This run uses the ASAP7 PDK with modified .lib files. The gates' delay, capacitance and power values were changed, so the results differ from those of the original ASAP7. The other PDK files (.lef, .gds, wire RC) are unchanged.

### config.mk
export PLATFORM = asap7
export DESIGN_NAME = operand_fetch_stage_flat
export DESIGN_NICKNAME = d
export VERILOG_FILES = /design/src/rtl/ofs_pkg.sv /design/src/rtl/operand_fetch_stage_if.sv /design/src/rtl/fetch_timeout_ctr.sv /design/src/rtl/operand_fetch_stage.sv /design/src/flat_wrapper.sv
export SDC_FILE = /design/constraint.sdc
export NUM_CORES = 1
export LEC_CHECK = 0
export BUFFER_PORTS_ARGS = -buffer_cell BUFx2_ASAP7_75t_R
export CAP_MARGIN = 20
export CORE_MARGIN = 1
export CORE_UTILIZATION = 46
export CORNER = WC
export CTS_CLUSTER_DIAMETER = 30
export DETAILED_ROUTE_END_ITERATION = 16
export PLACE_DENSITY = 0.76
export SETUP_SLACK_MARGIN = 2.0
export SLEW_MARGIN = 20
export SYNTH_ARGS = -nofsm -noshare
export SYNTH_HDL_FRONTEND = slang
export SYNTH_HIERARCHICAL = 1
export SYNTH_MINIMUM_KEEP_SIZE = 0
export SYNTH_SLANG_ARGS = --single-unit
export WC_NLDM_LIB_FILES = /design/modified/asap7sc7p5t_AO_RVT_SS_nldm_211120.lib /design/modified/asap7sc7p5t_INVBUF_RVT_SS_nldm_220122.lib /design/modified/asap7sc7p5t_OA_RVT_SS_nldm_211120.lib /design/modified/asap7sc7p5t_SIMPLE_RVT_SS_nldm_211120.lib /design/modified/asap7sc7p5t_SEQ_RVT_SS_nldm_220123.lib
### constraint.sdc
# times in ps, capacitances in fF
create_clock -name clk -period 1300 [get_ports clk]
set_input_delay 195 -clock clk [delete_from_list [all_inputs] [get_ports clk]]
set_output_delay 195 -clock clk [all_outputs]
set_load 1 [all_outputs]
### src/rtl/ofs_pkg.sv
// Shared definitions for the operand fetch stage: operand mode codes and FSM state encoding.
package ofs_pkg;

    localparam logic [1:0] MB_RAM   = 2'd0;
    localparam logic [1:0] MB_RSVD  = 2'd1;
    localparam logic [1:0] MB_IO    = 2'd2;
    localparam logic [1:0] MB_CONST = 2'd3;

    typedef enum logic [1:0] {
        ST_IDLE     = 2'd0,
        ST_RAM_WAIT = 2'd1,
        ST_IO_WAIT  = 2'd2,
        ST_DONE     = 2'd3
    } ofs_state_e;

endpackage

### src/rtl/operand_fetch_stage_if.sv
// Bundles the decode-side, RAM, IO and execute-side handshakes of the operand fetch stage.
interface operand_fetch_stage_if #(
    parameter int DATA_W = 32,
    parameter int SRC_W  = 8,
    parameter int ADDR_W = 16
);
    logic                     in_valid;
    logic                     in_ready;
    logic [1:0]               in_mblock;
    logic [SRC_W-1:0]         in_source;
    logic [ADDR_W-SRC_W-1:0]  in_page;
    logic                     ram_req;
    logic [ADDR_W-1:0]        ram_address;
    logic                     ram_ack;
    logic [DATA_W-1:0]        ram_value;
    logic                     io_req;
    logic [SRC_W-1:0]         io_address;
    logic                     io_ack;
    logic [DATA_W-1:0]        io_value;
    logic                     out_valid;
    logic                     out_ready;
    logic [DATA_W-1:0]        out_value;
    logic                     out_error;

    // Surrounding pipeline, memory and devices.
    modport master (
        output in_valid, in_mblock, in_source, in_page,
        output ram_ack, ram_value, io_ack, io_value, out_ready,
        input  in_ready, ram_req, ram_address, io_req, io_address,
        input  out_valid, out_value, out_error
    );

    // The fetch stage itself.
    modport slave (
        input  in_valid, in_mblock, in_source, in_page,
        input  ram_ack, ram_value, io_ack, io_value, out_ready,
        output in_ready, ram_req, ram_address, io_req, io_address,
        output out_valid, out_value, out_error
    );
endinterface

### src/rtl/fetch_timeout_ctr.sv
// Wait-cycle counter shared by the RAM and IO wait states; flags the last allowed cycle.
module fetch_timeout_ctr #(
    parameter int TIMEOUT = 255
) (
    input  logic clk,
    input  logic reset_n,
    input  logic clear,
    input  logic enable,
    output logic expired
);
    localparam int CNT_W = (TIMEOUT > 0) ? (($clog2(TIMEOUT + 1) > 1) ? $clog2(TIMEOUT + 1) : 1) : 1;
    localparam logic [CNT_W-1:0] LAST = (TIMEOUT > 0) ? CNT_W'(TIMEOUT - 1) : '0;

    logic [CNT_W-1:0] cnt_q, cnt_d;

    always_comb begin
        cnt_d = cnt_q;
        if (clear) begin
            cnt_d = '0;
        end else if (enable) begin
            cnt_d = cnt_q + CNT_W'(1);
        end
    end

    always_ff @(posedge clk) begin
        if (!reset_n) begin
            cnt_q <= '0;
        end else begin
            cnt_q <= cnt_d;
        end
    end

    // Expires in the cycle whose missing ack would bring the count up to TIMEOUT.
    assign expired = (TIMEOUT > 0) && enable && (cnt_q == LAST);

endmodule

### src/rtl/operand_fetch_stage.sv
// Operand fetch stage: one request at a time from RAM, an input device or the constant path, registered result.
module operand_fetch_stage
    import ofs_pkg::*;
#(
    parameter int DATA_W  = 32,
    parameter int SRC_W   = 8,
    parameter int ADDR_W  = 16,
    parameter int TIMEOUT = 255
) (
    input logic               clk,
    input logic               reset_n,
    operand_fetch_stage_if.slave bus
);
    ofs_state_e        state_q, state_d;
    logic              in_ready_q, in_ready_d;
    logic              ram_req_q, ram_req_d;
    logic              io_req_q, io_req_d;
    logic              out_valid_q, out_valid_d;
    logic              out_error_q, out_error_d;
    logic [DATA_W-1:0] out_value_q, out_value_d;
    logic [ADDR_W-1:0] ram_address_q, ram_address_d;
    logic [SRC_W-1:0]  io_address_q, io_address_d;

    logic wait_ack;
    logic tmo_enable;
    logic tmo_expired;

    assign wait_ack   = ((state_q == ST_RAM_WAIT) && bus.ram_ack) ||
                        ((state_q == ST_IO_WAIT)  && bus.io_ack);
    assign tmo_enable = ((state_q == ST_RAM_WAIT) || (state_q == ST_IO_WAIT)) && !wait_ack;

    // Held clear while idle so every wait state starts counting from zero.
    fetch_timeout_ctr #(.TIMEOUT(TIMEOUT)) u_timeout (
        .clk     (clk),
        .reset_n (reset_n),
        .clear   (state_q == ST_IDLE),
        .enable  (tmo_enable),
        .expired (tmo_expired)
    );

    always_comb begin
        state_d       = state_q;
        ram_req_d     = ram_req_q;
        io_req_d      = io_req_q;
        out_valid_d   = out_valid_q;
        out_error_d   = out_error_q;
        out_value_d   = out_value_q;
        ram_address_d = ram_address_q;
        io_address_d  = io_address_q;
        case (state_q)
            ST_IDLE: begin
                if (bus.in_valid && in_ready_q) begin
                    case (bus.in_mblock)
                        MB_RAM: begin
                            state_d       = ST_RAM_WAIT;
                            ram_req_d     = 1'b1;
                            ram_address_d = {bus.in_page, bus.in_source};
                        end
                        MB_IO: begin
                            state_d      = ST_IO_WAIT;
                            io_req_d     = 1'b1;
                            io_address_d = bus.in_source;
                        end
                        MB_CONST: begin
                            state_d     = ST_DONE;
                            out_valid_d = 1'b1;
                            out_value_d = DATA_W'(bus.in_source);
                            out_error_d = 1'b0;
                        end
                        default: begin
                            state_d     = ST_DONE;
                            out_valid_d = 1'b1;
                            out_value_d = '0;
                            out_error_d = 1'b1;
                        end
                    endcase
                end
            end
            ST_RAM_WAIT: begin
                if (bus.ram_ack) begin
                    state_d     = ST_DONE;
                    ram_req_d   = 1'b0;
                    out_valid_d = 1'b1;
                    out_value_d = bus.ram_value;
                    out_error_d = 1'b0;
                end else if (tmo_expired) begin
                    state_d     = ST_DONE;
                    ram_req_d   = 1'b0;
                    out_valid_d = 1'b1;
                    out_value_d = '0;
                    out_error_d = 1'b1;
                end
            end
            ST_IO_WAIT: begin
                if (bus.io_ack) begin
                    state_d     = ST_DONE;
                    io_req_d    = 1'b0;
                    out_valid_d = 1'b1;
                    out_value_d = bus.io_value;
                    out_error_d = 1'b0;
                end else if (tmo_expired) begin
                    state_d     = ST_DONE;
                    io_req_d    = 1'b0;
                    out_valid_d = 1'b1;
                    out_value_d = '0;
                    out_error_d = 1'b1;
                end
            end
            ST_DONE: begin
                if (bus.out_ready) begin
                    state_d     = ST_IDLE;
                    out_valid_d = 1'b0;
                end
            end
            default: state_d = ST_IDLE;
        endcase
        in_ready_d = (state_d == ST_IDLE);
    end

    always_ff @(posedge clk) begin
        if (!reset_n) begin
            state_q       <= ST_IDLE;
            in_ready_q    <= 1'b1;
            ram_req_q     <= 1'b0;
            io_req_q      <= 1'b0;
            out_valid_q   <= 1'b0;
            out_error_q   <= 1'b0;
            out_value_q   <= '0;
            ram_address_q <= '0;
            io_address_q  <= '0;
        end else begin
            state_q       <= state_d;
            in_ready_q    <= in_ready_d;
            ram_req_q     <= ram_req_d;
            io_req_q      <= io_req_d;
            out_valid_q   <= out_valid_d;
            out_error_q   <= out_error_d;
            out_value_q   <= out_value_d;
            ram_address_q <= ram_address_d;
            io_address_q  <= io_address_d;
        end
    end

    assign bus.in_ready    = in_ready_q;
    assign bus.ram_req     = ram_req_q;
    assign bus.ram_address = ram_address_q;
    assign bus.io_req      = io_req_q;
    assign bus.io_address  = io_address_q;
    assign bus.out_valid   = out_valid_q;
    assign bus.out_value   = out_value_q;
    assign bus.out_error   = out_error_q;

endmodule

### src/flat_wrapper.sv
// flat-port wrapper written by rule: the top's interface ports become plain ports
module operand_fetch_stage_flat import ofs_pkg::*;
#(
    parameter int DATA_W  = 32,
    parameter int SRC_W   = 8,
    parameter int ADDR_W  = 16,
    parameter int TIMEOUT = 255
)
  (clk, reset_n, bus_in_valid, bus_in_mblock, bus_in_source, bus_in_page, bus_ram_ack, bus_ram_value, bus_io_ack, bus_io_value, bus_out_ready, bus_in_ready, bus_ram_req, bus_ram_address, bus_io_req, bus_io_address, bus_out_valid, bus_out_value, bus_out_error);
  operand_fetch_stage_if #(.DATA_W(DATA_W), .SRC_W(SRC_W), .ADDR_W(ADDR_W)) bus_i ();
  input logic clk;
  input logic reset_n;
  input wire logic [$bits(bus_i.in_valid)-1:0] bus_in_valid;
  input wire logic [$bits(bus_i.in_mblock)-1:0] bus_in_mblock;
  input wire logic [$bits(bus_i.in_source)-1:0] bus_in_source;
  input wire logic [$bits(bus_i.in_page)-1:0] bus_in_page;
  input wire logic [$bits(bus_i.ram_ack)-1:0] bus_ram_ack;
  input wire logic [$bits(bus_i.ram_value)-1:0] bus_ram_value;
  input wire logic [$bits(bus_i.io_ack)-1:0] bus_io_ack;
  input wire logic [$bits(bus_i.io_value)-1:0] bus_io_value;
  input wire logic [$bits(bus_i.out_ready)-1:0] bus_out_ready;
  output wire logic [$bits(bus_i.in_ready)-1:0] bus_in_ready;
  output wire logic [$bits(bus_i.ram_req)-1:0] bus_ram_req;
  output wire logic [$bits(bus_i.ram_address)-1:0] bus_ram_address;
  output wire logic [$bits(bus_i.io_req)-1:0] bus_io_req;
  output wire logic [$bits(bus_i.io_address)-1:0] bus_io_address;
  output wire logic [$bits(bus_i.out_valid)-1:0] bus_out_valid;
  output wire logic [$bits(bus_i.out_value)-1:0] bus_out_value;
  output wire logic [$bits(bus_i.out_error)-1:0] bus_out_error;
  assign bus_i.in_valid = bus_in_valid;
  assign bus_i.in_mblock = bus_in_mblock;
  assign bus_i.in_source = bus_in_source;
  assign bus_i.in_page = bus_in_page;
  assign bus_i.ram_ack = bus_ram_ack;
  assign bus_i.ram_value = bus_ram_value;
  assign bus_i.io_ack = bus_io_ack;
  assign bus_i.io_value = bus_io_value;
  assign bus_i.out_ready = bus_out_ready;
  assign bus_in_ready = bus_i.in_ready;
  assign bus_ram_req = bus_i.ram_req;
  assign bus_ram_address = bus_i.ram_address;
  assign bus_io_req = bus_i.io_req;
  assign bus_io_address = bus_i.io_address;
  assign bus_out_valid = bus_i.out_valid;
  assign bus_out_value = bus_i.out_value;
  assign bus_out_error = bus_i.out_error;
  operand_fetch_stage #(.DATA_W(DATA_W), .SRC_W(SRC_W), .ADDR_W(ADDR_W), .TIMEOUT(TIMEOUT)) u_core (.clk(clk), .reset_n(reset_n), .bus(bus_i));
endmodule
### asap7_excerpts/config.mk
# Some lines of asap7/config.mk
# The design's config.mk overrides what is set with ?=.
export DONT_USE_CELLS          = *x1p*_ASAP7* *xp*_ASAP7*
export DONT_USE_CELLS          += SDF* ICG*
export IO_PLACER_H             ?= M4
export IO_PLACER_V             ?= M5
export PLACE_DENSITY ?= 0.60
export MIN_ROUTING_LAYER       ?= M2
export MIN_CLK_ROUTING_LAYER   ?= M4
export MAX_ROUTING_LAYER       ?= M7
### asap7_excerpts/tech.lef
# Some lines of asap7/lef/asap7_tech_1x_201209.lef
LAYER M1
  TYPE ROUTING ;
  DIRECTION VERTICAL ;
  PITCH 0.036 ;
  WIDTH 0.018 ;
END M1
LAYER M2
  TYPE ROUTING ;
  DIRECTION HORIZONTAL ;
  WIDTH 0.018 ;
  PITCH 0.045 0.036 ;
END M2
LAYER M3
  TYPE ROUTING ;
  DIRECTION VERTICAL ;
  PITCH 0.036 ;
  WIDTH 0.018 ;
END M3
LAYER M4
  TYPE ROUTING ;
  DIRECTION HORIZONTAL ;
  PITCH 0.048 ;
  WIDTH 0.024 ;
END M4
LAYER M5
  TYPE ROUTING ;
  DIRECTION VERTICAL ;
  PITCH 0.048 ;
  WIDTH 0.024 ;
END M5
LAYER M6
  TYPE ROUTING ;
  DIRECTION HORIZONTAL ;
  PITCH 0.064 ;
  WIDTH 0.032 ;
END M6
LAYER M7
  TYPE ROUTING ;
  DIRECTION VERTICAL ;
  PITCH 0.064 ;
  WIDTH 0.032 ;
  TYPE ROUTING ;
  DIRECTION VERTICAL ;
END M7
# Some lines of asap7/lef/asap7sc7p5t_28_R_1x_220121a.lef
SITE asap7sc7p5t
  CLASS CORE ;
  SIZE 0.054 BY 0.270 ;
END asap7sc7p5t
### asap7_excerpts/setRC.tcl
# Some lines of asap7/setRC.tcl
# kohm/um and fF/um, for estimates until the routed wires are extracted.
set_layer_rc -layer M2 -resistance 4.62311E-02 -capacitance 1.84542E-01
set_layer_rc -layer M3 -resistance 3.63251E-02 -capacitance 1.53955E-01
set_layer_rc -layer M4 -resistance 2.03083E-02 -capacitance 1.89434E-01
set_layer_rc -layer M5 -resistance 1.93005E-02 -capacitance 1.71593E-01
set_layer_rc -layer M6 -resistance 1.18619E-02 -capacitance 1.76146E-01
set_layer_rc -layer M7 -resistance 1.25311E-02 -capacitance 1.47030E-01
set_wire_rc -signal -resistance 3.23151E-02 -capacitance 1.73323E-01
set_wire_rc -clock -resistance 5.13971E-02 -capacitance 1.44549E-01
### asap7_excerpts/modified/cells.lib
/* Modified .lib (not the original ASAP7 values) */
/* Excerpt of the modified library that the flow read. Cells: for some kinds of gate, the type with
   the most instances after synthesis of the first run. Some cells of the worst setup path after
   synthesis of the first run are included. Some of that path's arcs have their delay table, with
   only the index points near the path's slews and loads. Of an arc's conditions, only those that
   set its delay on the path are kept. Further tables are examples, with their first few index
   points only. Units and nominal conditions, the same in each file, are given once. Other cells,
   attributes and tables are omitted. */
/* /design/modified/asap7sc7p5t_AO_RVT_SS_nldm_211120.lib (modified) */
library (asap7sc7p5t_AO_RVT_SS_nldm_211120) {
  delay_model : table_lookup;
  capacitive_load_unit (1,ff);
  leakage_power_unit : "1pW";
  time_unit : "1ps";
  voltage_unit : "1V";
  nom_voltage : 0.63;
  lu_table_template (delay_template_7x7_x1) {
    variable_1 : input_net_transition;
    variable_2 : total_output_net_capacitance;
  }
  cell (AO222x2_ASAP7_75t_R) {
    area : 0.17496;
    pin (Y) {
      direction : output;
      function : "(A1 * A2) + (B1 * B2) + (C1 * C2)";
      timing () {
        related_pin : "B1";
        timing_sense : positive_unate;
        timing_type : combinational;
        when : "(A1 * !A2 * B2 * C1 * !C2)";
        cell_fall (delay_template_7x7_x1) {
          index_1 ("5, 10, 20");
          index_2 ("1.44, 2.88, 5.76");
          values ( \
            "85.2314, 94.5015, 108.916", \
            "86.9265, 96.1983, 110.66", \
            "89.7907, 99.0463, 113.409" \
          );
        }
      }
    }
    pin (A1) {
      direction : input;
      capacitance : 0.536225;
    }
    pin (A2) {
      direction : input;
      capacitance : 0.504605;
    }
    pin (B1) {
      direction : input;
      capacitance : 0.532969;
    }
    pin (B2) {
      direction : input;
      capacitance : 0.487857;
    }
    pin (C1) {
      direction : input;
      capacitance : 0.580294;
    }
    pin (C2) {
      direction : input;
      capacitance : 0.534323;
    }
  }
  cell (AO32x1_ASAP7_75t_R) {
    area : 0.11664;
    leakage_power () {
      value : 1474.45;
    }
    pin (Y) {
      direction : output;
      function : "(A1 * A2 * A3) + (B1 * B2)";
    }
    pin (A1) {
      direction : input;
      capacitance : 0.494997;
    }
    pin (A2) {
      direction : input;
      capacitance : 0.405825;
    }
    pin (A3) {
      direction : input;
      capacitance : 0.457023;
    }
    pin (B1) {
      direction : input;
      capacitance : 0.440316;
    }
    pin (B2) {
      direction : input;
      capacitance : 0.39548;
    }
  }
}
/* /design/modified/asap7sc7p5t_INVBUF_RVT_SS_nldm_220122.lib (modified) */
library (asap7sc7p5t_INVBUF_RVT_SS_nldm_211120) {
  lu_table_template (delay_template_7x7_x1) {
    variable_1 : input_net_transition;
    variable_2 : total_output_net_capacitance;
  }
  cell (BUFx2_ASAP7_75t_R) {
    area : 0.0729;
    leakage_power () {
      value : 1320.13;
    }
    pin (Y) {
      direction : output;
      function : "A";
      timing () {
        related_pin : "A";
        timing_sense : positive_unate;
        timing_type : combinational;
        cell_fall (delay_template_7x7_x1) {
          index_1 ("20, 40, 80");
          index_2 ("2.88, 5.76, 11.52");
          values ( \
            "40.6156, 49.1478, 64.8099", \
            "48.2171, 56.7154, 72.2152", \
            "60.5351, 69.3604, 85.1077" \
          );
        }
      }
    }
    pin (A) {
      direction : input;
      capacitance : 0.74962;
    }
  }
  cell (INVx1_ASAP7_75t_R) {
    area : 0.04374;
    leakage_power () {
      value : 714.23;
    }
    pin (Y) {
      direction : output;
      function : "!A";
    }
    pin (A) {
      direction : input;
      capacitance : 0.601917;
    }
  }
  cell (INVx2_ASAP7_75t_R) {
    area : 0.05832;
    pin (Y) {
      direction : output;
      function : "!A";
      timing () {
        related_pin : "A";
        timing_sense : negative_unate;
        timing_type : combinational;
        cell_fall (delay_template_7x7_x1) {
          index_1 ("20, 40");
          index_2 ("2.88, 5.76, 11.52");
          values ( \
            "17.6357, 25.0018, 39.6191", \
            "23.9742, 33.0856, 47.8056" \
          );
        }
      }
    }
    pin (A) {
      direction : input;
      capacitance : 1.15373;
    }
  }
}
/* /design/modified/asap7sc7p5t_OA_RVT_SS_nldm_211120.lib (modified) */
library (asap7sc7p5t_OA_RVT_SS_nldm_211120) {
  lu_table_template (delay_template_7x7_x1) {
    variable_1 : input_net_transition;
    variable_2 : total_output_net_capacitance;
  }
  power_lut_template (power_template_7x7_x1) {
    variable_1 : input_transition_time;
    variable_2 : total_output_net_capacitance;
  }
  cell (OA211x2_ASAP7_75t_R) {
    area : 0.11664;
    pin (Y) {
      direction : output;
      function : "(A1 * B * C) + (A2 * B * C)";
      timing () {
        related_pin : "A2";
        timing_sense : positive_unate;
        timing_type : combinational;
        cell_fall (delay_template_7x7_x1) {
          index_1 ("20, 40, 80");
          index_2 ("1.44, 2.88, 5.76");
          values ( \
            "46.1585, 51.5275, 60.0795", \
            "51.2597, 56.6284, 65.1676", \
            "62.0795, 67.4348, 75.9971" \
          );
        }
      }
    }
    pin (A1) {
      direction : input;
      capacitance : 0.633525;
    }
    pin (A2) {
      direction : input;
      capacitance : 0.673964;
    }
    pin (B) {
      direction : input;
      capacitance : 0.510919;
    }
    pin (C) {
      direction : input;
      capacitance : 0.525218;
    }
  }
  cell (OA21x2_ASAP7_75t_R) {
    area : 0.10206;
    leakage_power () {
      value : 2071.41;
    }
    pin (Y) {
      direction : output;
      function : "(A1 * B) + (A2 * B)";
      internal_power () {
        related_pin : "B";
        when : "(!A1 * A2)";
        rise_power (power_template_7x7_x1) {
          index_1 ("5, 10, 20");
          index_2 ("1.44, 2.88");
          values ( \
            "0.17895, 0.186811", \
            "0.176446, 0.184031", \
            "0.172218, 0.179085" \
          );
        }
      }
    }
    pin (A1) {
      direction : input;
      capacitance : 0.718207;
    }
    pin (A2) {
      direction : input;
      capacitance : 0.760094;
    }
    pin (B) {
      direction : input;
      capacitance : 0.744251;
    }
  }
}
/* /design/modified/asap7sc7p5t_SIMPLE_RVT_SS_nldm_211120.lib (modified) */
library (asap7sc7p5t_SIMPLE_RVT_SS_nldm_211120) {
  lu_table_template (delay_template_7x7_x1) {
    variable_1 : input_net_transition;
    variable_2 : total_output_net_capacitance;
  }
  power_lut_template (power_template_7x7_x1) {
    variable_1 : input_transition_time;
    variable_2 : total_output_net_capacitance;
  }
  cell (AND2x2_ASAP7_75t_R) {
    area : 0.08748;
    leakage_power () {
      value : 1309.91;
    }
    pin (Y) {
      direction : output;
      function : "(A * B)";
    }
    pin (A) {
      direction : input;
      capacitance : 0.478821;
    }
    pin (B) {
      direction : input;
      capacitance : 0.524715;
    }
  }
  cell (AND3x1_ASAP7_75t_R) {
    area : 0.08748;
    pin (Y) {
      direction : output;
      function : "(A * B * C)";
      timing () {
        related_pin : "C";
        timing_sense : positive_unate;
        timing_type : combinational;
        cell_fall (delay_template_7x7_x1) {
          index_1 ("20, 40, 80");
          index_2 ("0.72, 1.44, 2.88");
          values ( \
            "42.9902, 49.3292, 60.8519", \
            "53.1748, 59.562, 71.1101", \
            "67.1196, 73.9284, 85.8036" \
          );
        }
      }
    }
    pin (A) {
      direction : input;
      capacitance : 0.587075;
    }
    pin (B) {
      direction : input;
      capacitance : 0.546912;
    }
    pin (C) {
      direction : input;
      capacitance : 0.546067;
    }
  }
  cell (NAND2x1_ASAP7_75t_R) {
    area : 0.08748;
    leakage_power () {
      value : 1070.89;
    }
    pin (Y) {
      direction : output;
      function : "(!A) + (!B)";
      timing () {
        related_pin : "A";
        timing_sense : negative_unate;
        timing_type : combinational;
        cell_rise (delay_template_7x7_x1) {
          index_1 ("5, 10, 20");
          index_2 ("0.72, 1.44");
          values ( \
            "12.6808, 16.7017", \
            "14.0737, 18.1291", \
            "17.0706, 21.1015" \
          );
        }
      }
      internal_power () {
        related_pin : "B";
        rise_power (power_template_7x7_x1) {
          index_1 ("5, 10, 20");
          index_2 ("0.72, 1.44, 2.88");
          values ( \
            "0.150189, 0.154887, 0.158304", \
            "0.144021, 0.149903, 0.153977", \
            "0.139231, 0.142404, 0.148343" \
          );
        }
      }
    }
    pin (A) {
      direction : input;
      capacitance : 1.06363;
    }
    pin (B) {
      direction : input;
      capacitance : 1.06311;
    }
  }
  cell (NOR2x1_ASAP7_75t_R) {
    area : 0.08748;
    leakage_power () {
      value : 811.518;
    }
    pin (Y) {
      direction : output;
      function : "(!A * !B)";
      timing () {
        related_pin : "B";
        timing_sense : negative_unate;
        timing_type : combinational;
        cell_rise (delay_template_7x7_x1) {
          index_1 ("40, 80");
          index_2 ("2.88, 5.76");
          values ( \
            "45.0916, 67.4855", \
            "57.9036, 83.355" \
          );
        }
      }
    }
    pin (A) {
      direction : input;
      capacitance : 1.16585;
    }
    pin (B) {
      direction : input;
      capacitance : 1.18501;
    }
  }
  cell (OR3x1_ASAP7_75t_R) {
    area : 0.08748;
    leakage_power () {
      value : 1394.02;
    }
    pin (Y) {
      direction : output;
      function : "(A) + (B) + (C)";
    }
    pin (A) {
      direction : input;
      capacitance : 0.818277;
    }
    pin (B) {
      direction : input;
      capacitance : 0.761245;
    }
    pin (C) {
      direction : input;
      capacitance : 0.762022;
    }
  }
  cell (OR5x2_ASAP7_75t_R) {
    area : 0.13122;
    pin (Y) {
      direction : output;
      function : "(A) + (B) + (C) + (D) + (E)";
      timing () {
        related_pin : "A";
        timing_sense : positive_unate;
        timing_type : combinational;
        cell_fall (delay_template_7x7_x1) {
          index_1 ("40, 80");
          index_2 ("1.44, 2.88");
          values ( \
            "106.934, 117.683", \
            "119.812, 130.367" \
          );
        }
      }
    }
    pin (A) {
      direction : input;
      capacitance : 0.718743;
    }
    pin (B) {
      direction : input;
      capacitance : 0.643789;
    }
    pin (C) {
      direction : input;
      capacitance : 0.641327;
    }
    pin (D) {
      direction : input;
      capacitance : 0.64482;
    }
    pin (E) {
      direction : input;
      capacitance : 0.701076;
    }
  }
  cell (XOR2x2_ASAP7_75t_R) {
    area : 0.16038;
    leakage_power () {
      value : 4114.41;
    }
    pin (Y) {
      direction : output;
      function : "(A * !B) + (!A * B)";
      timing () {
        related_pin : "A";
        timing_sense : positive_unate;
        timing_type : combinational;
        when : "!B";
        cell_rise (delay_template_7x7_x1) {
          index_1 ("5, 10");
          index_2 ("1.44, 2.88");
          values ( \
            "50.5387, 59.88", \
            "52.7672, 62.0885" \
          );
        }
      }
    }
    pin (A) {
      direction : input;
      capacitance : 0.889618;
    }
    pin (B) {
      direction : input;
      capacitance : 0.946214;
    }
  }
}
/* /design/modified/asap7sc7p5t_SEQ_RVT_SS_nldm_220123.lib (modified) */
library (asap7sc7p5t_SEQ_RVT_SS_nldm_220123) {
  lu_table_template (delay_template_7x7) {
    variable_1 : input_net_transition;
    variable_2 : total_output_net_capacitance;
  }
  power_lut_template (passive_power_template_7x1) {
    variable_1 : input_transition_time;
  }
  cell (DFFHQNx1_ASAP7_75t_R) {
    area : 0.2916;
    leakage_power () {
      value : 2518.59;
    }
    pin (QN) {
      direction : output;
      function : "IQN";
      timing () {
        related_pin : "CLK";
        timing_sense : non_unate;
        timing_type : rising_edge;
        cell_rise (delay_template_7x7) {
          index_1 ("5, 10, 20");
          index_2 ("0.72, 1.44, 2.88");
          values ( \
            "81.2943, 90.3109, 105.075", \
            "83.4266, 92.4371, 107.208", \
            "87.7692, 96.7739, 111.54" \
          );
        }
      }
    }
    pin (CLK) {
      direction : input;
      capacitance : 0.549365;
      internal_power () {
        when : "(!D * !QN)";
        fall_power (passive_power_template_7x1) {
          index_1 ("5, 10, 20");
          values ( \
            "0.67244, 0.669307, 0.663202" \
          );
        }
      }
    }
    pin (D) {
      direction : input;
      capacitance : 0.645413;
    }
    ff (IQN,IQNN) {
      clocked_on : "CLK";
      next_state : "!D";
    }
  }
}
# results with the modified .lib
== Cells and area after synthesis of the first run, for the excerpt's cell types ==
{| class="wikitable"
|+ Instances and area
! cell type !! number !! total area (um^2)
|-
| INVx1 || 72 || 3.149
|-
| DFFHQNx1 || 71 || 20.704
|-
| OA21x2 || 55 || 5.613
|-
| NAND2x1 || 38 || 3.324
|-
| OA211x2 || 33 || 3.849
|-
| AND2x2 || 30 || 2.624
|-
| BUFx2 || 26 || 1.895
|-
| AND3x1 || 25 || 2.187
|-
| AO32x1 || 24 || 2.799
|-
| AO222x2 || 8 || 1.400
|-
| OR3x1 || 6 || 0.525
|-
| NOR2x1 || 4 || 0.350
|-
| XOR2x2 || 3 || 0.481
|-
| OR5x2 || 2 || 0.262
|-
| INVx2 || 2 || 0.117
|-
| types not in the excerpt (16) || 50 || 5.263
|-
| total || 449 || 54.544
|}

== Worst setup path after synthesis of the first run, arc by arc ==
Ideal clock, no wire load.

* Path kind: input to register
* Arrival at the input port: 195.0 ps

{| class="wikitable"
|+ Arcs
! cell type !! timing arc !! transitions !! slew at the input (ps) !! fanout !! load capacitance (fF) !! cell delay (ps) !! output arrival (ps)
|-
| INVx1 || A->Y || fall->rise || 0.0 || 9 || 4.92 || 36.9 || 231.9
|-
| AND3x1 || C->Y || rise->rise || 76.9 || 2 || 1.40 || 82.1 || 314.0
|-
| OR2x2 || A->Y || rise->rise || 47.8 || 3 || 2.68 || 60.8 || 374.8
|-
| INVx2 || A->Y || rise->fall || 34.8 || 8 || 6.73 || 33.5 || 408.3
|-
| OR5x2 || A->Y || fall->fall || 40.8 || 1 || 1.18 || 105.3 || 513.6
|-
| NOR2x1 || B->Y || fall->rise || 41.6 || 5 || 4.91 || 61.5 || 575.1
|-
| INVx1 || A->Y || rise->fall || 96.4 || 8 || 4.49 || 60.7 || 635.8
|-
| BUFx2 || A->Y || fall->fall || 67.9 || 10 || 5.55 || 64.9 || 700.7
|-
| AND3x1 || C->Y || fall->fall || 38.7 || 1 || 0.56 || 51.1 || 751.8
|-
| AO21x1 || B->Y || fall->fall || 19.2 || 1 || 0.53 || 45.2 || 797.0
|-
| AO222x2 || B1->Y || fall->fall || 19.0 || 1 || 0.67 || 84.6 || 881.6
|-
| OA211x2 || A2->Y || fall->fall || 28.7 || 1 || 0.64 || 45.4 || 927.0
|}

* Arrival: 927.0 ps
* Data required time: 1,287.8 ps
* Slack: 360.8 ps

# results with the modified .lib
==> flow_summary_export.csv, run 1 <==
group,metric,value,unit
flow_run,drv_cap,0,
clock_tree,postCtsHoldBufs,0,
pwr,fin_total_pwr,0.196,mW
clock_tree,cts_tree,"built",
final_layout,fin_util,57.6,%
sta,rsz0062_at_grt,"no",
placement,port-buffer-count,148,
floorplan,initial_core_util,46.5,%
sta,setup_viol,0,
detailed_routing,antenna_left,0,
floorplan,dieArea,166,um^2
detailed_routing,route.m3.wl,640,um
outcome,outcome,"finished, final reports clean",
clock_tree,cts_setup_buffers,0,
sta,slew_violations,0,
detailed_routing,drc,0,
sta,fin_crit,1016,ps
critical_path,crit_path_end_kind,"flop",
final_layout,fill_cells,656,
pwr,irDropWorstVdd,1.24,mV
yosys,synthesis.area,54.5,um^2
detailed_routing,dr_wl_m4,118,um
critical_path,cp.required,1406,ps
detailed_routing,drt-m2-wl,478,um
final_layout,syn_to_final_growth,23.8,%
floorplan,coreArea,117,um^2
yosys,ys_types,31,
yosys,yosys-top-cells-area,"DFFHQNx1 38%, OA21x2 10%, OA211x2 7.1%",
detailed_routing,post_drt_wl_per_cell,1.96,um
yosys,yosysTopAreaCell,"DFFHQNx1",
final_layout,drive_gt1_share,53.1,%
clock_tree,clk_pin_slew_worst_paths,43,ps
yosys,synth_top_area_share,38.0,%
clock_tree,clk_latency,108,ps
sta,tns,0,ps
detailed_routing,vias,4641,
sta,hold_viol_final,0,
placement,finalWeightedCongestion,0.539,
yosys,postSynthAreaPerCell,0.121,um^2
yosys,synthArstFlopShare,0,%
pwr,leakagePower,745,nW
critical_path,rrSetupSlack,284,ps
sta,skew,7.30,ps
floorplan,die_w,12.9,um
yosys,syn_inst,449,
pwr,pwr_density_cell,2900,nW/um^2
critical_path,arrival,1122,ps
clock_tree,cts_made_buffers,9,
clock_tree,cts_buffer_depth,2,
clock_tree,cts_max_level,3,
clock_tree,cts_sinks,71,
floorplan,die_h,12.9,um
yosys,yosys_warnings,34,
yosys,yosysSeqAreaShare,38.0,%
yosys,synth_nets,537,
global_route,grt_first_pass_wirelength,2050,um
critical_path,crit_type,"reg -> reg",
clock_tree,ctsResizeCount,0,
clock_tree,root_buffer,"BUFx4",
sta,max_freq,984,MHz
global_route,grt_pass1_vias,4463,
detailed_routing,vias_per_cell,6.93,
final_layout,antenna_cells,0,
floorplan,rows,40,
global_route,grt_usage,9.48,%
critical_path,crit_fanout,34,
sta,worst_pin_slew,218,ps
yosys,ys_ff_latch,71,
detailed_routing,routed_wl,1310,um
final_layout,nNetsFinal,673,
detailed_routing,dr.pass1.iters,4,
placement,hpwlAfterDp,983,um
sta,fin_crit_sh,78.2,%
global_route,grt_overflow,0,
floorplan,io_pins,149,
detailed_routing,first_iter_violations,120,
min_path,min_path_type,"in -> reg",
yosys,synth_ff_type,"DFFHQNx1",
global_route,grt_max_degree,40,
critical_path,critPathLaunchType,"flop",
sta,max_slew_margin,32.0,%
==> cell type report <==
type | instances | area (um^2) | share of cell area [%]
multi-input combinational | 272 | 28.0 | 41.5
sequential | 71 | 20.7 | 30.7
timing repair buffer | 157 | 11.8 | 17.4
inverter | 74 | 3.27 | 4.84
tap | 80 | 2.33 | 3.45
clock buffer | 10 | 1.06 | 1.58
clock inverter | 6 | 0.394 | 0.583
==> logic make-up after synthesis <==
logic type / share of synthesized area (%)
buf+inv: 10.7
simple gates: 19.9
compound gates: 30.6
flops: 38.0
xor+xnor: 0.882
==> per-stage QoR <==
stage	cells	area [um^2]	setup slack [ps]	hold slack, ps
3_5_place_dp	652	65.8	235	126
5_1_grt	670	67.5	257	114
2_1_floorplan	449	54.5	361	122
6_report	670	67.5	284	122
4_1_cts	668	67.2	291	119
3_3_place_gp	650	65.5	255	127
==> cells in the final DEF, fill, tap and decap left out, drive strengths merged <==
| cell | instances |
|---|---|
| OR3 | 7 |
| OAI21 | 6 |
| OA211 | 33 |
| NAND2 | 38 |
| NOR2 | 4 |
| AND2 | 32 |
| AO21 | 21 |
| AO221 | 1 |
| DFFHQN | 71 |
| OR4 | 5 |
| XOR2 | 3 |
| AND4 | 2 |
| INV | 80 |
| AOI21 | 1 |
| AO32 | 24 |
| OR5 | 4 |
| OR2 | 1 |
| OA21 | 55 |
| BUF | 167 |
| AND3 | 26 |
| AO222 | 8 |
| AO31 | 1 |
==> state kept, by name, indices dropped and copies added (netlist names) <==
register,count
u_core/bus.out_error,1
u_core/bus.ram_address,16
u_core/state_q,2
u_core/u_timeout/cnt_q,8
u_core/bus.io_address,8
u_core/bus.ram_req,1
u_core/bus.out_value,32
u_core/bus.out_valid,1
u_core/bus.io_req,1
u_core/bus.in_ready,1
==> power breakdown <==
group	leakage [nW]	switching, mW	internal [mW]
clock	17.7	0.0209	0.0165
combinational	578	0.0298	0.0342
sequential	149	0.00387	0.0896
total	745	0.0546	0.140
==> worst max-delay path: stages, from the launching register on <==
cell      delay [ps]
DFFHQNx2         112
BUFx2            125
AND3x1           123
OR2x2             64
INVx2             36
OR5x2            108
NOR2x1            66
INVx1            106
AND3x1            83
AO21x1            51
AO222x2           88
OA211x2           46
==> layer usage <==
metal	track usage [%]	vias up	part of all wire, %
M7	0	-	0
M6	0	0	0
M5	3.78	0	5.6
M4	2.93	99	9.0
M3	19.2	325	49
M2	20.4	2384	36
M1	-	1833	-
==> cells in the mapped netlist, types with 2 or more instances <==
cell	instances
AND2x2	30
AND2x4	2
AND3x1	25
AND4x1	2
AO21x1	21
AO222x2	8
AO32x1	24
BUFx2	26
BUFx3	3
BUFx6f	2
DFFHQNx1	71
INVx1	72
INVx2	2
NAND2x1	38
NOR2x1	4
OA211x2	33
OA21x2	55
OAI21x1	6
OR3x1	6
OR4x1	3
OR4x2	2
OR5x1	2
OR5x2	2
XOR2x2	3
==> path summary, 6_finish.rpt <==
path / from / to / cells after the start
min reg2reg: u_core/bus.io_req / u_core/bus.io_req / 2
min: bus_in_page[4] / u_core/bus.ram_address[12] / 2
max reg2reg: u_core/state_q[0] / u_core/bus.out_value[2] / 11
max: u_core/state_q[0] / u_core/bus.out_value[2] / 11
Power figures use the tool's default switching activity.
==> inputs of run 2 (changes only) <==
Settings changed: PLACE_DENSITY 0.76 to 0.78.
Clock period 1300 ps to 845 ps, I/O delays scaled along.
# results with the modified .lib
==> run 2 against run 1 <==
  * Sequential cell count unchanged
  * Final area increased by 0.52%
  * Global-route usage is 0.14 points lower
  * Core utilization is 0.30 points higher
  * Largest power group unchanged
==> flow_summary_export.csv, run 2 (synthesis results as in run 1) <==
group,metric,value,unit
floorplan,die_h,12.9,um
critical_path,cp_cell_sequence,"INVx2, AND3x1, OR2x2, INVx2, OR5x2, NOR2x2, INVx2, AND3x1, AO21x1, AO222x2, OA211x2",
floorplan,coreArea,117,um^2
final_layout,drive_gt1_share,53.6,%
critical_path,crit_type,"reg -> reg",
floorplan,die_w,12.9,um
detailed_routing,dr.pass1.iters,4,
sta,hold_viol_final,0,
global_route,grt_first_pass_wirelength,2030,um
clock_tree,cts_setup_buffers,0,
critical_path,cpMaxStageDelayCell,"DFFHQNx2",
critical_path,crit_buf_inv,3,
final_layout,syn_to_final_growth,24.5,%
sta,tns,0,ps
clock_tree,cts_made_buffers,9,
pwr,pwr_density_cell,4440,nW/um^2
sta,max_freq,1280,MHz
critical_path,cp.required,948,ps
floorplan,io_pins,149,
sta,max_slew_margin,29.7,%
critical_path,crit_fanout,17,
global_route,grt_usage,9.34,%
final_layout,mostFrequentLayoutCells,"158 x BUFx2, 75 x INVx1, 70 x DFFHQNx1",
critical_path,cp_top_family,"simple AND/OR/NAND/NOR gates",
pwr,p_int,0.218,mW
detailed_routing,antenna_left,0,
final_layout,fill_cells,631,
sta,rsz0062_at_grt,"no",
pwr,irDropWorstVdd,2.45,mV
clock_tree,cts_max_level,3,
clock_tree,cts_buffer_depth,2,
placement,pre_cts_ws,38.9,ps
sta,hold_slack,57.3,ps
clock_tree,root_buffer,"BUFx4",
placement,finalWeightedCongestion,0.531,
pwr,pwr-share-comb,33.1,%
final_layout,nNetsFinal,680,
pwr,fin_total_pwr,0.301,mW
clock_tree,cts_sinks,71,
min_path,min_path_type,"in -> reg",
sta,skew,8.82,ps
global_route,grt_pass1_vias,4446,
final_layout,antenna_cells,0,
placement,hpwlAfterDp,982,um
detailed_routing,drc,0,
min_path,holdPathStages,2,
detailed_routing,vias,4706,
critical_path,arrival,886,ps
placement,place_area,66.4,um^2
floorplan,initial_core_util,46.5,%
global_route,grt_max_degree,35,
critical_path,cpPeakStageDelay,132,ps
flow_run,drv_cap,0,
outcome,outcome,"finished, final reports clean",
critical_path,crit_top_cell,"INVx2",
detailed_routing,first_iter_violations,105,
placement,port-buffer-count,148,
detailed_routing,post_drt_wl_per_cell,1.93,um
critical_path,crit_path_end_kind,"flop",
detailed_routing,routed_wl,1310,um
floorplan,rows,40,
pwr,p_sw,0.0821,mW
final_layout,final_common_cell,"BUFx2",
sta,worst_pin_slew,225,ps
clock_tree,clk_latency,107,ps
critical_path,reg2reg_depth,11,
final_layout,fin_area,67.9,um^2
clock_tree,postCtsHoldBufs,0,
floorplan,dieArea,166,um^2
final_layout,largest_register_ffs,32,
clock_tree,clk_pin_slew_worst_paths,40,ps
sta,fin_crit_sh,92.7,%
pwr,p_seq_share,47.6,%
clock_tree,cts_tree,"built",
sta,setup_ws,61.4,ps
sta,slew_violations,0,
sta,fin_crit,784,ps
clock_tree,ctsResizeCount,0,
sta,setup_viol,0,
pwr,switching_share,27.3,%
detailed_routing,vias_per_cell,6.95,
pwr,pwr-share-clk,19.3,%
critical_path,worstSetupPathDepth,11,
critical_path,critPathLaunchType,"flop",
global_route,grt_overflow,0,
pwr,leakagePower,745,nW
[run 2: area by class of cell]
| class | instances | area, um^2 | share of cell area, % |
|---|---|---|---|
| clock inverters | 5 | 0.233 | 0.344 |
| repair buffers | 164 | 12.0 | 17.7 |
| inverters | 74 | 3.28 | 4.83 |
| clock buffers | 11 | 1.21 | 1.78 |
| well taps | 80 | 2.33 | 3.44 |
| flip-flops and latches | 71 | 20.7 | 30.5 |
| multi-input cells | 272 | 28.1 | 41.3 |
[run 2: power by group through the flow]
stage                     sequential, mW  combinational, mW  clock, mW
after floorplan                    0.148             0.0761          0
after global placement             0.148             0.0968          0
after detailed placement           0.148             0.0995          0
after CTS                          0.143             0.0999     0.0586
after global routing               0.144              0.104     0.0612
final                              0.143             0.0998     0.0580
[run 2: layer usage]
layer / vias to the layer above / track usage [%] / wire length [um]
M6: 0 / 0 / 0
M2: 2424 / 19.3 / 451
M5: 0 / 4.60 / 94
M1: 1847 / - / -
M4: 114 / 3.27 / 135
M3: 321 / 18.6 / 626
M7: - / 0 / 0
[run 2: final timing paths]
path,startpoint,end,slack (ps)
max,u_core/state_q[0],u_core/bus.out_value[2],61
min,bus_in_page[6],u_core/bus.ram_address[14],57
max reg2reg,u_core/state_q[0],u_core/bus.out_value[2],61
min reg2reg,u_core/bus.out_error,u_core/bus.out_error,127
[run 2: worst register-to-register path, stage by stage, from the launching register on]
cell	delay (ps)
DFFHQNx2	132
INVx2	24
AND3x1	71
OR2x2	65
INVx2	20
OR5x2	110
NOR2x2	50
INVx2	60
AND3x1	69
AO21x1	49
AO222x2	86
OA211x2	46
[run 2: metrics by stage]
step,cells,util [%]
floorplan,449,-
global placement,658,56.5
detailed placement,661,56.7
CTS,677,57.9
global route,677,57.9
finish,677,57.9
==> inputs of run 3 (changes only) <==
Settings changed: CORE_UTILIZATION 46 to 25, PLACE_DENSITY 0.78 to 0.5.
# results with the modified .lib
==> run 3 against run 2 <==
  * Clock power increased by 22%
  * Register-to-register slack got worse by 5 ps
  * Hold slack got worse by 5.9 ps
  * Critical endpoint is now u_core/bus.out_value[7]
==> flow_summary_export.csv, run 3 (synthesis results as in run 1) <==
group,metric,value,unit
final_layout,seqCellArea,20.7,um^2
clock_tree,cts_sinks,71,
floorplan,rows,54,
sta,rsz0062_at_grt,"no",
final_layout,syn_to_final_growth,26.7,%
detailed_routing,drc,0,
final_layout,fill_cells,1045,
pwr,p_seq_share,45.5,%
flow_run,drv_cap,0,
global_route,grt_pass1_vias,4435,
sta,max_freq,1270,MHz
sta,fin_crit,789,ps
sta,slew_violations,0,
final_layout,mostFrequentLayoutCells,"159 x BUFx2, 71 x INVx1, 70 x DFFHQNx1",
detailed_routing,vias,4637,
global_route,grt_first_pass_wirelength,2320,um
pwr,pwr-share-clk,22.4,%
pwr,pwr-share-comb,32.0,%
outcome,outcome,"finished, final reports clean",
sta,max_slew_margin,29.0,%
pwr,switching_share,28.0,%
floorplan,io_pins,149,
placement,hpwlAfterDp,1130,um
critical_path,crit_type,"reg -> reg",
clock_tree,cts_setup_buffers,0,
final_layout,multi_input_area,28.1,um^2
pwr,leakagePower,754,nW
clock_tree,cts_made_buffers,9,
final_layout,antenna_cells,0,
pwr,p_sw,0.0879,mW
global_route,grt_max_degree,38,
critical_path,crit_fanout,17,
min_path,min_path_type,"in -> reg",
pwr,irDropWorstVdd,0.878,mV
floorplan,die_w,16.8,um
sta,fin_crit_sh,93.4,%
floorplan,coreArea,215,um^2
sta,worst_pin_slew,227,ps
detailed_routing,post_drt_wl_per_cell,2.16,um
clock_tree,postCtsHoldBufs,0,
clock_tree,cts_tree,"built",
clock_tree,cts_max_level,3,
final_layout,final_common_cell,"BUFx2",
final_layout,stdcell_count,704,
pwr,fin_total_pwr,0.314,mW
detailed_routing,first_iter_violations,80,
floorplan,die_h,16.8,um
clock_tree,ctsResizeCount,0,
critical_path,critPathLaunchType,"flop",
sta,skew,7.96,ps
final_layout,drive_gt1_share,54.2,%
final_layout,nNetsFinal,680,
detailed_routing,vias_per_cell,6.59,
clock_tree,root_buffer,"BUFx4",
critical_path,cp.required,953,ps
detailed_routing,dr.pass1.iters,5,
critical_path,crit_path_end_kind,"flop",
global_route,grt_overflow,0,
sta,hold_viol_final,0,
placement,dp.cells,689,
pwr,pwr_density_cell,4550,nW/um^2
floorplan,dieArea,281,um^2
final_layout,largest_register_ffs,32,
pwr,p_int,0.226,mW
critical_path,arrival,897,ps
detailed_routing,dr_wl_m4,104,um
detailed_routing,routed_wl,1520,um
detailed_routing,route.m3.wl,724,um
placement,finalWeightedCongestion,0.553,
placement,port-buffer-count,148,
clock_tree,clk_pin_slew_worst_paths,45,ps
detailed_routing,antenna_left,0,
floorplan,initial_core_util,25.4,%
detailed_routing,drt-m2-wl,607,um
clock_tree,clk_latency,110,ps
global_route,grt_usage,6.47,%
sta,setup_viol,0,
sta,tns,0,ps
clock_tree,cts_buffer_depth,2,
## run 3: changes by cell type in the layout (fill, tap and decap cells not counted), sizes merged
| cell | before | now |
|---|---|---|
| BUF | 175 | 174 |
## run 3: final timing paths
check / slack (ps) / start / cells past startpoint / end
max reg2reg: 56 / u_core/state_q[0] / 11 / u_core/bus.out_value[7]
min: 51 / bus_in_page[6] / 2 / u_core/bus.ram_address[14]
max: 56 / u_core/state_q[0] / 11 / u_core/bus.out_value[7]
min reg2reg: 126 / u_core/u_timeout/cnt_q[5] / 2 / u_core/u_timeout/cnt_q[5]
## run 3: per-layer routing
metal	up-vias	global-route usage, %	share of wire (%)
M1	1846	-	-
M6	0	0	0
M4	96	2.27	6.8
M5	0	2.64	5.5
M3	252	12.6	48
M2	2443	14.2	40
M7	-	0	0
## run 3: critical path, cell delays in order (launching register included)
cell and delay (ps):
DFFHQNx2 134, INVx2 25, AND3x1 71, OR2x2 63, INVx2 18, OR5x2 109
NOR2x2 51, INVx2 61, AND3x1 67, AO21x1 46, AO222x2 90, OA211x2 46
## run 3: power groups by stage
| stage | Combinational, mW | Sequential, mW | Clock [mW] |
|---|---|---|---|
| floorplan | 0.0761 | 0.148 | 0 |
| global route | 0.105 | 0.144 | 0.0745 |
| CTS | 0.101 | 0.143 | 0.0721 |
| detailed placement | 0.101 | 0.148 | 0 |
| finish | 0.101 | 0.143 | 0.0705 |
| global placement | 0.0991 | 0.148 | 0 |
## run 3: through the flow
step	utilization (%)	hold WS (ps)	worst slack [ps]	cell area (um^2)
4_1_cts	32.1	46.1	63.4	69.1
6_report	32.1	51.4	56.2	69.1
5_1_grt	32.1	41.4	37.2	69.1
2_1_floorplan	-	122	13.9	54.6
3_3_place_gp	31.2	127	41.1	67.1
3_5_place_dp	31.3	126	32.4	67.3
## run 3: final cells by class
type,count,area share (%)
clock inverters,5,0.612
repair buffers,164,17.5
multi-input cells,272,40.6
flip-flops and latches,71,30.0
clock buffers,10,1.96
inverters,74,4.75
well taps,108,4.56
